### src/rtl/dtcu_frame_scheduler.sv
// Display front-end sequencer: issues DTCU init and frame sends, owns the
// front/back buffer select, retries failed transactions with backoff, latches faults.
module dtcu_frame_scheduler #(
  parameter int REFRESH_CYCLES = 400000,
  parameter int MAX_RETRIES    = 3,
  parameter int BACKOFF_CYCLES = 1000,
  parameter int START_TIMEOUT  = 16,
  localparam int RW = (MAX_RETRIES > 0) ? $clog2(MAX_RETRIES + 1) : 1
) (
  input  logic          clk,
  input  logic          reset,
  input  logic          enable,
  input  logic          frame_req,
  input  logic          swap_req,
  input  logic          clear_fault,
  input  logic          dtcu_busy,
  input  logic          dtcu_nack,
  output logic          init_display,
  output logic          send_frame,
  output logic          front_sel,
  output logic          swap_ack,
  output logic          ready,
  output logic          fault,
  output logic [RW-1:0] retry_count,
  output logic [15:0]   frame_count
);

  localparam int CMAX = (START_TIMEOUT > BACKOFF_CYCLES) ?
                        START_TIMEOUT : BACKOFF_CYCLES;
  localparam int CW = $clog2(CMAX + 1);
  localparam int TW = $clog2(REFRESH_CYCLES);

  localparam logic [2:0] S_INIT_ISSUE  = 3'd0;
  localparam logic [2:0] S_FRAME_ISSUE = 3'd1;
  localparam logic [2:0] S_WAIT_START  = 3'd2;
  localparam logic [2:0] S_WAIT_DONE   = 3'd3;
  localparam logic [2:0] S_IDLE        = 3'd4;
  localparam logic [2:0] S_BACKOFF     = 3'd5;
  localparam logic [2:0] S_FAULT       = 3'd6;

  logic [2:0]    state;
  logic          kind;
  logic [CW-1:0] cnt;
  logic          nack_lat;
  logic [TW-1:0] timer;
  logic          refresh_pending;
  logic          frame_pending;
  logic          swap_pending;

  logic tick;
  logic wrap;
  logic nack_any;
  logic ok;
  logic fail;
  logic can_retry;

  always_comb begin
    tick      = enable && ready && (state != S_FAULT);
    wrap      = tick && (timer == TW'(REFRESH_CYCLES - 1));
    nack_any  = nack_lat || dtcu_nack;
    can_retry = int'(retry_count) < MAX_RETRIES;
    ok        = 1'b0;
    fail      = 1'b0;
    unique case (1'b1)
      (state == S_WAIT_START): begin
        fail = !dtcu_busy && (cnt == CW'(START_TIMEOUT - 1));
      end
      (state == S_WAIT_DONE): begin
        ok   = !dtcu_busy && !nack_any;
        fail = !dtcu_busy && nack_any;
      end
      default: ;
    endcase
  end

  // Request capture; a set on the same edge as the issue clear wins.
  always_ff @(posedge clk or posedge reset) begin
    if (reset) begin
      timer           <= '0;
      refresh_pending <= 1'b0;
      frame_pending   <= 1'b0;
      swap_pending    <= 1'b0;
    end else if (state == S_FAULT) begin
      if (clear_fault) begin
        refresh_pending <= 1'b0;
        frame_pending   <= 1'b0;
        swap_pending    <= 1'b0;
      end
    end else begin
      if (tick) begin
        timer <= wrap ? '0 : timer + 1'b1;
      end
      if (wrap) begin
        refresh_pending <= 1'b1;
      end else if (state == S_FRAME_ISSUE) begin
        refresh_pending <= 1'b0;
      end
      if (frame_req) begin
        frame_pending <= 1'b1;
      end else if (state == S_FRAME_ISSUE) begin
        frame_pending <= 1'b0;
      end
      if (swap_req) begin
        swap_pending <= 1'b1;
      end else if (state == S_IDLE) begin
        swap_pending <= 1'b0;
      end
    end
  end

  always_ff @(posedge clk or posedge reset) begin
    if (reset) begin
      state        <= S_INIT_ISSUE;
      kind         <= 1'b0;
      cnt          <= '0;
      nack_lat     <= 1'b0;
      init_display <= 1'b0;
      send_frame   <= 1'b0;
      front_sel    <= 1'b0;
      swap_ack     <= 1'b0;
      ready        <= 1'b0;
      fault        <= 1'b0;
      retry_count  <= '0;
      frame_count  <= '0;
    end else begin
      init_display <= 1'b0;
      send_frame   <= 1'b0;
      swap_ack     <= 1'b0;
      unique case (state)
        S_INIT_ISSUE: begin
          init_display <= 1'b1;
          kind         <= 1'b0;
          cnt          <= '0;
          nack_lat     <= 1'b0;
          state        <= S_WAIT_START;
        end
        S_FRAME_ISSUE: begin
          send_frame <= 1'b1;
          kind       <= 1'b1;
          cnt        <= '0;
          nack_lat   <= 1'b0;
          state      <= S_WAIT_START;
        end
        S_WAIT_START: begin
          if (dtcu_nack) begin
            nack_lat <= 1'b1;
          end
          if (dtcu_busy) begin
            state <= S_WAIT_DONE;
          end else if (!fail) begin
            cnt <= cnt + 1'b1;
          end
        end
        S_WAIT_DONE: begin
          if (dtcu_nack) begin
            nack_lat <= 1'b1;
          end
          if (!dtcu_busy) begin
            nack_lat <= 1'b0;
          end
          if (ok) begin
            retry_count <= '0;
            state       <= S_IDLE;
            if (kind) begin
              frame_count <= frame_count + 16'd1;
            end else begin
              ready <= 1'b1;
            end
          end
        end
        S_BACKOFF: begin
          if (cnt == CW'(BACKOFF_CYCLES - 1)) begin
            state <= kind ? S_FRAME_ISSUE : S_INIT_ISSUE;
          end else begin
            cnt <= cnt + 1'b1;
          end
        end
        // A pending swap always commits before the next frame is issued.
        S_IDLE: begin
          if (swap_pending) begin
            front_sel <= ~front_sel;
            swap_ack  <= 1'b1;
          end else if (refresh_pending || frame_pending) begin
            state <= S_FRAME_ISSUE;
          end
        end
        S_FAULT: begin
          if (clear_fault) begin
            fault       <= 1'b0;
            ready       <= 1'b0;
            retry_count <= '0;
            state       <= S_INIT_ISSUE;
          end
        end
        default: begin
          state <= S_INIT_ISSUE;
        end
      endcase
      if (fail) begin
        cnt <= '0;
        if (can_retry) begin
          retry_count <= retry_count + 1'b1;
          state       <= S_BACKOFF;
        end else begin
          fault <= 1'b1;
          state <= S_FAULT;
        end
      end
    end
  end

endmodule

### config.mk
export PLATFORM = asap7
export DESIGN_NAME = dtcu_frame_scheduler
export DESIGN_NICKNAME = d
export VERILOG_FILES = /design/src/rtl/dtcu_frame_scheduler.sv
export SDC_FILE = /design/constraint.sdc
export NUM_CORES = 1
export LEC_CHECK = 0
export BUFFER_PORTS_ARGS = -buffer_cell BUFx2_ASAP7_75t_R
export CAP_MARGIN = 15
export CORE_MARGIN = 3
export CORE_UTILIZATION = 45
export CORNER = TC
export CTS_BUF_LIST = BUFx2_ASAP7_75t_R BUFx4_ASAP7_75t_R BUFx8_ASAP7_75t_R
export CTS_CLUSTER_SIZE = 14
export DETAILED_ROUTE_END_ITERATION = 6
export PLACE_DENSITY = 0.67
export SLEW_MARGIN = 5
export SYNTH_ARGS = -nofsm -noshare
export SYNTH_HDL_FRONTEND = slang
export SYNTH_SLANG_ARGS = --single-unit
### constraint.sdc
# times in ps, capacitances in fF
create_clock -name clk -period 326 [get_ports clk]
set_input_delay 65.2 -clock clk [delete_from_list [all_inputs] [get_ports clk]]
set_output_delay 65.2 -clock clk [all_outputs]
set_load 1 [all_outputs]
==> results of run 1 <==
## metal layers
metal  vias up  share of wire
M5           0          0.025
M1        1332              -
M6           0              0
M7           -              0
M4          19          0.082
M3         153           0.46
M2        1962           0.43
## power by group through the flow
stage          combinational (W)  clock (W)  sequential [W]
2_1_floorplan           0.000285          0        0.000299
3_3_place_gp            0.000363          0        0.000301
3_5_place_dp            0.000367          0        0.000302
4_1_cts                 0.000375   0.000143        0.000295
5_1_grt                 0.000409   0.000151        0.000299
6_report                0.000390   0.000140        0.000295
## final timing paths
| path | to | startpoint | slack, ps | depth (start not counted) |
|---|---|---|---|---|
| max reg2reg | frame_count[15] | frame_count[0] | -7 | 6 |
| min in group clk | swap_pending | swap_req | 26 | 2 |
| max | frame_count[15] | frame_count[0] | -7 | 6 |
| max in group asynchronous | nack_lat | reset | 205 | 3 |
| min | timer[4] | reset | 24 | 2 |
| min reg2reg | fault | fault | 56 | 1 |
## cell usage after synthesis
master / instances / area share
OR3x1: 23 / 0.042
OAI21x1: 11 / 0.027
BUFx2: 10 / 0.015
TIEHIx1: 1 / 0.00090
OA211x2: 1 / 0.0024
AOI22x1: 1 / 0.0030
AO211x2: 1 / 0.0048
AO21x1: 14 / 0.025
OAI22x1: 1 / 0.0030
AND3x1: 11 / 0.020
INVx1: 53 / 0.048
AOI21x1: 5 / 0.012
AND4x1: 5 / 0.011
OR5x1: 9 / 0.022
XNOR2x2: 15 / 0.050
XNOR2x1: 1 / 0.0036
OA21x2: 13 / 0.027
OA33x2: 1 / 0.0030
AO32x1: 3 / 0.0072
NOR2x1: 18 / 0.033
AO22x1: 1 / 0.0027
AO221x1: 6 / 0.018
AND2x2: 16 / 0.029
AND5x1: 1 / 0.0024
OR2x2: 10 / 0.018
OA22x2: 3 / 0.0090
NAND2x1: 12 / 0.022
OR4x1: 17 / 0.036
XOR2x2: 8 / 0.027
DFFASRHQNx1: 61 / 0.48
## sequential cells by signal, summed over array words and instances, names as in the netlist
register and flops:
refresh_pending 1, init_display 1, nack_lat 1, swap_ack 1, timer 19, retry_count 2, frame_pending 1, state 3
frame_count 16, kind 1, cnt 10, send_frame 1, fault 1, front_sel 1, ready 1, swap_pending 1
## worst max-delay path, cell delays in order, from the launching register on
cell	delay [ps]
DFFASRHQNx1	66
OR3x1	36
OR4x1	40
OR5x1	44
OR5x1	58
OR5x1	56
XNOR2x1	14
## metrics by stage
stage | setup WS [ps] | hold WS [ps] | area, um2 | cells
floorplan | -44.23 | 55.04 | 51.41 | 392
global placement | -10.88 | 56.95 | 57.91 | 519
detailed placement | -18.53 | 57.22 | 57.91 | 519
CTS | -8.574 | 23.33 | 59.59 | 538
global route | -14.23 | 19.94 | 60.07 | 542
finish | -7.430 | 23.59 | 60.07 | 542
## cell type report
class,count,area share
inverter,53,0.03908
sequential,61,0.3850
tie,61,0.04442
multi-input combinational,207,0.3767
clock buffer,11,0.01675
timing repair buffer,70,0.09539
clock inverter,5,0.006796
tap,74,0.03592
## logic make-up (layout without fill, tap and decap cells)
kind of cell | count (synthesis) | in the layout | share of synthesized area
AND/OR/NAND/NOR | 122 | 122 | 0.2333
buffers and inverters | 63 | 139 | 0.06301
AO/OA/AOI/OAI | 61 | 61 | 0.1447
flip-flops | 61 | 61 | 0.4781
XOR/XNOR | 24 | 24 | 0.07989
other | 1 | 61 | 0.0009044
## timing repair
item | 4_1_cts | 5_1_grt
pin swaps | 5 | 9
endpoints found under the setup margin | 7 | 7
setup buffers | 3 | 4
endpoints found under the hold margin | 0 | 0
gates resized for setup | 0 | 3
==> summary.txt, run 1 <==
HPWL after DPL - 729.8 um
Via count - 3466
Post-layout utilization of the core - 0.5830
Synthesized area per cell - 0.1457 um2
Final number of max-transition violations - 0
Num CTS Buffers - 9
Proportion of total power due to net switching - 0.3866
Routed length on M3 - 440 um
Combinational share of power - 0.472
Worst-case vdd ir drop - 4.632 mV
Violated checks - negative setup slack
Final critical-path setup slack - -7.430 ps
Static power due to leakage - 43.15 nW
Die area - 267.8 um2
Fill count - 553
Share of layout cells above drive strength 1 - 0.3462
Measured slew at the worst slew-check pin - 135.0 ps
Critical Path End Type - register
Area growth, synth to finish - 24.21%
Starting density of the core - 0.4694
Proportion of power drawn by flip-flops and latches - 0.357
Headroom to the max-slew limit - 0.5781
Net load switching power - 0.0003189 W
Residual DRC count - 0
Cell internal pwr - 0.0005059 W
Most used cells in the layout excluding fill and tap cells - 61 x DFFASRHQNx1, 61 x TIEHIx1, 51 x INVx1
Antenna diode count - 0
Input/output buffers - 31
Number of design-rule violations left by the first detailed-router iteration - 69
Hold-fix buffer count after cts - 0
Die outline width - 16.37 um
Largest driver fanout on the critical path - 4
Proportion of synthesized chip area in sequential cells - 0.4781
Area of the mapped netlist - 48.36 um2
Max Clk Rate - 2999 MHz
Flip-flop and latch count after synthesis - 61
DRT M2 WL - 403 um
Row count - 37
Share of the cycle needed by the critical path after routing - 1.023
CTS Root Cell - BUFx2
M2 track demand over resource - 0.1042
TritonCTS clock tree - built
Number of nets with antenna violations after routing - 0
Crit path DAT - 379 ps
Global-route wire length before repair - 1521 um
Critical path required time - 372 ps
Placeable core area - 103.0 um2
Die extent in y - 16.37 um
Max Clock Skew - 6.407 ps
Power density normalized to cell area - 13730 nW/um2
Area of the multi-input gates - 22.63 um2
Register Area - 23.12 um2
Post-layout min period - 333.4 ps
Clk buf depth - 2
Final hold viol count - 0
Outcome - finished with violations
Net count, final - 471
Overall fraction of global-route tracks in use - 0.04315
Wire per inst - 1.747 um
Count of yosys warnings during synthesis - 1
Total of endpoints with negative setup slack in the final report - 3
Element type at the critical path start - register
Maximum number of pins on one net before global-route repair - 33
Register clock-pin slew on the reported worst setup and hold paths - 35 ps
Number of ports placed on the die boundary - 32
M3 GRT Util - 0.07891
Start-to-end type of the worst setup path - register to register
GRT Residual Overflow - 0
Worst hold path type - input pin to async pin
M4 routing resource usage after global routing - 0.01406
Max-cap check violation count - 0
M4 routed WL - 78 um
Count of unique library cells instantiated by Yosys - 30
Routability cong. - 0.5439
Number of global-route vias before repair - 3093
Number of clock sinks - 61
Clock H-tree levels - 3
Via density - 6.395
Number of detailed-route iterations in the first pass - 4
Setup total negative slack - -11.49 ps
Setup repair after global routing missed its margin - yes
Total Power Consumption - 0.0008248 W
Post-synthesis instance total - 332
Clock latency reported for the late side of the worst-skew pair - 64 ps
Most crowded layer after global routing - M2
Clock power frac - 0.170
Final Routed Wirelength - 947 um
Note: power is estimated with default switching activity, not from simulation.
==> run 2, diff against run 1 <==
--- a/config.mk
+++ b/config.mk
@@ -14,6 +14,7 @@
 export CTS_CLUSTER_SIZE = 14
 export DETAILED_ROUTE_END_ITERATION = 6
 export PLACE_DENSITY = 0.67
+export REMOVE_ABC_BUFFERS = 1
 export SLEW_MARGIN = 5
 export SYNTH_ARGS = -nofsm -noshare
 export SYNTH_HDL_FRONTEND = slang
==> summary.txt, run 2 (synthesized netlist as in run 1, its figures left out) <==
Max Clk Rate - 2982 MHz
Measured slew at the worst slew-check pin - 137.2 ps
Largest register by flop count - timer
Setup total negative slack - -19.11 ps
Number of nets with antenna violations after routing - 0
Setup repair after global routing missed its margin - yes
Via count - 3437
Largest driver fanout on the critical path - 4
Number of global-route vias before repair - 3192
Die area - 267.8 um2
Final hold viol count - 0
Headroom to the max-slew limit - 0.5712
Total of endpoints with negative setup slack in the final report - 3
Routability cong. - 0.5443
Number of flip-flops under the largest register name - 19
Placeable core area - 103.0 um2
Crit Reg-Reg Endpoint - frame_count[14]
Worst Setup EP - frame_count[14]
Outcome - finished with violations
Input/output buffers - 31
Die outline width - 16.37 um
Share of layout cells above drive strength 1 - 0.3290
Final critical-path setup slack - -9.299 ps
Critical Path End Type - register
Worst-case vdd ir drop - 4.111 mV
Global-route wire length before repair - 1509 um
Element type at the critical path start - register
Overall fraction of global-route tracks in use - 0.04305
Worst-case register-to-register setup slack - -9 ps
Via density - 6.377
Antenna diode count - 0
Max Clock Skew - 7.005 ps
Clock H-tree levels - 3
Critical path required time - 377 ps
Clock latency reported for the late side of the worst-skew pair - 67 ps
Post-layout min period - 335.3 ps
Crit path DAT - 386 ps
Depth of the most critical reg-to-reg path - 6
Die extent in y - 16.37 um
Most used cells in the layout excluding fill and tap cells - 61 x DFFASRHQNx1, 61 x TIEHIx1, 52 x INVx1
Power density normalized to cell area - 13450 nW/um2
Num CTS Buffers - 9
Row count - 37
Clk buf depth - 2
Number of clock sinks - 61
Worst hold path type - input pin to async pin
Reg-to-reg startpoint - frame_count[1]
CTS Root Cell - BUFx2
Max-cap check violation count - 0
Net count, final - 468
Wire per inst - 1.744 um
Number of design-rule violations left by the first detailed-router iteration - 84
Starting density of the core - 0.4694
Fill count - 565
GRT Residual Overflow - 0
TritonCTS clock tree - built
HPWL after DPL - 718.6 um
Number of detailed-route iterations in the first pass - 4
Area growth, synth to finish - 23.15%
Start-to-end type of the worst setup path - register to register
Number of ports placed on the die boundary - 32
Tightest hold margin - 18.77 ps
Final Routed Wirelength - 940 um
Final number of max-transition violations - 0
Residual DRC count - 0
Crit. Startpoint - frame_count[1]
Maximum number of pins on one net before global-route repair - 33
Share of the cycle needed by the critical path after routing - 1.029
Largest registers - timer: 19 flops, frame_count: 16 flops, cnt: 10 flops
Register clock-pin slew on the reported worst setup and hold paths - 39 ps
Static power due to leakage - 42.62 nW
Violated checks - negative setup slack
[run 2: cell types whose count changed in the layout (fill, tap and decap cells not counted), moves of 2 or more]
cell,previous run,this run
NOR2x1,16,18
INVx6,0,2
BUFx3,38,34
NOR2x2,2,0
INVx2,3,1
BUFx8,2,0
[run 2: metal layers]
layer,global-route usage,part of all wire,routed length [um]
M7,0,0,0
M3,0.08046,0.47,442
M4,0.01626,0.10,95
M6,0,0,0
M2,0.09950,0.40,376
M5,0.01428,0.027,25
[run 2: stage by stage]
step	cells	cell area [um2]	utilization	setup WS [ps]	total power, W
3_3_place_gp	519	57.55	0.5585	-13.61	0.0006588
4_1_cts	535	59.14	0.5739	-11.79	0.0007991
5_1_grt	539	59.56	0.5780	-18.90	0.0008356
2_1_floorplan	382	50.26	-	-99.02	0.0005658
6_report	539	59.56	0.5780	-9.299	0.0008013
3_5_place_dp	519	57.55	0.5585	-20.41	0.0006625
[run 2: power breakdown]
| part | total, W | switching (W) | internal, W |
|---|---|---|---|
| clock network | 0.000141 | 0.0000995 | 0.0000411 |
| registers | 0.000294 | 0.0000452 | 0.000248 |
| logic | 0.000367 | 0.000178 | 0.000189 |
[run 2: what timing repair did]
item                                    CTS  global route
resized for setup                         0             2
hold buffers                              0             0
setup buffers                             0             4
pin swaps                                 7             9
endpoints found under the setup margin    5            18
[run 2: layout make-up]
cell class                 instances  area, um2  share of cell area
clock buffer                       9     0.6561             0.01102
tie                               61      2.668             0.04480
inverter                          53      2.333             0.03917
clock inverter                     7     0.9331             0.01567
timing repair buffer              67      5.526             0.09278
tap                               74      2.158             0.03623
sequential                        61      23.12              0.3883
multi-input combinational        207      22.16              0.3721
[run 2: how the worst min path moves through the flow]
stage	start	end	slack, ps	cells past startpoint
after detailed placement	fault	fault	58	1
final	reset	timer[8]	19	2
after global placement	fault	fault	57	1
after floorplan	fault	fault	55	1
after global routing	swap_req	swap_pending	18	2
after CTS	swap_req	swap_pending	19	2
[run 2: worst max-delay path, cell delays in order (launching register included)]
cell and delay [ps]:
DFFASRHQNx1 69, OR3x1 37, OR4x1 39, OR5x1 45, OR5x1 59, OR4x1 42, XNOR2x2 29
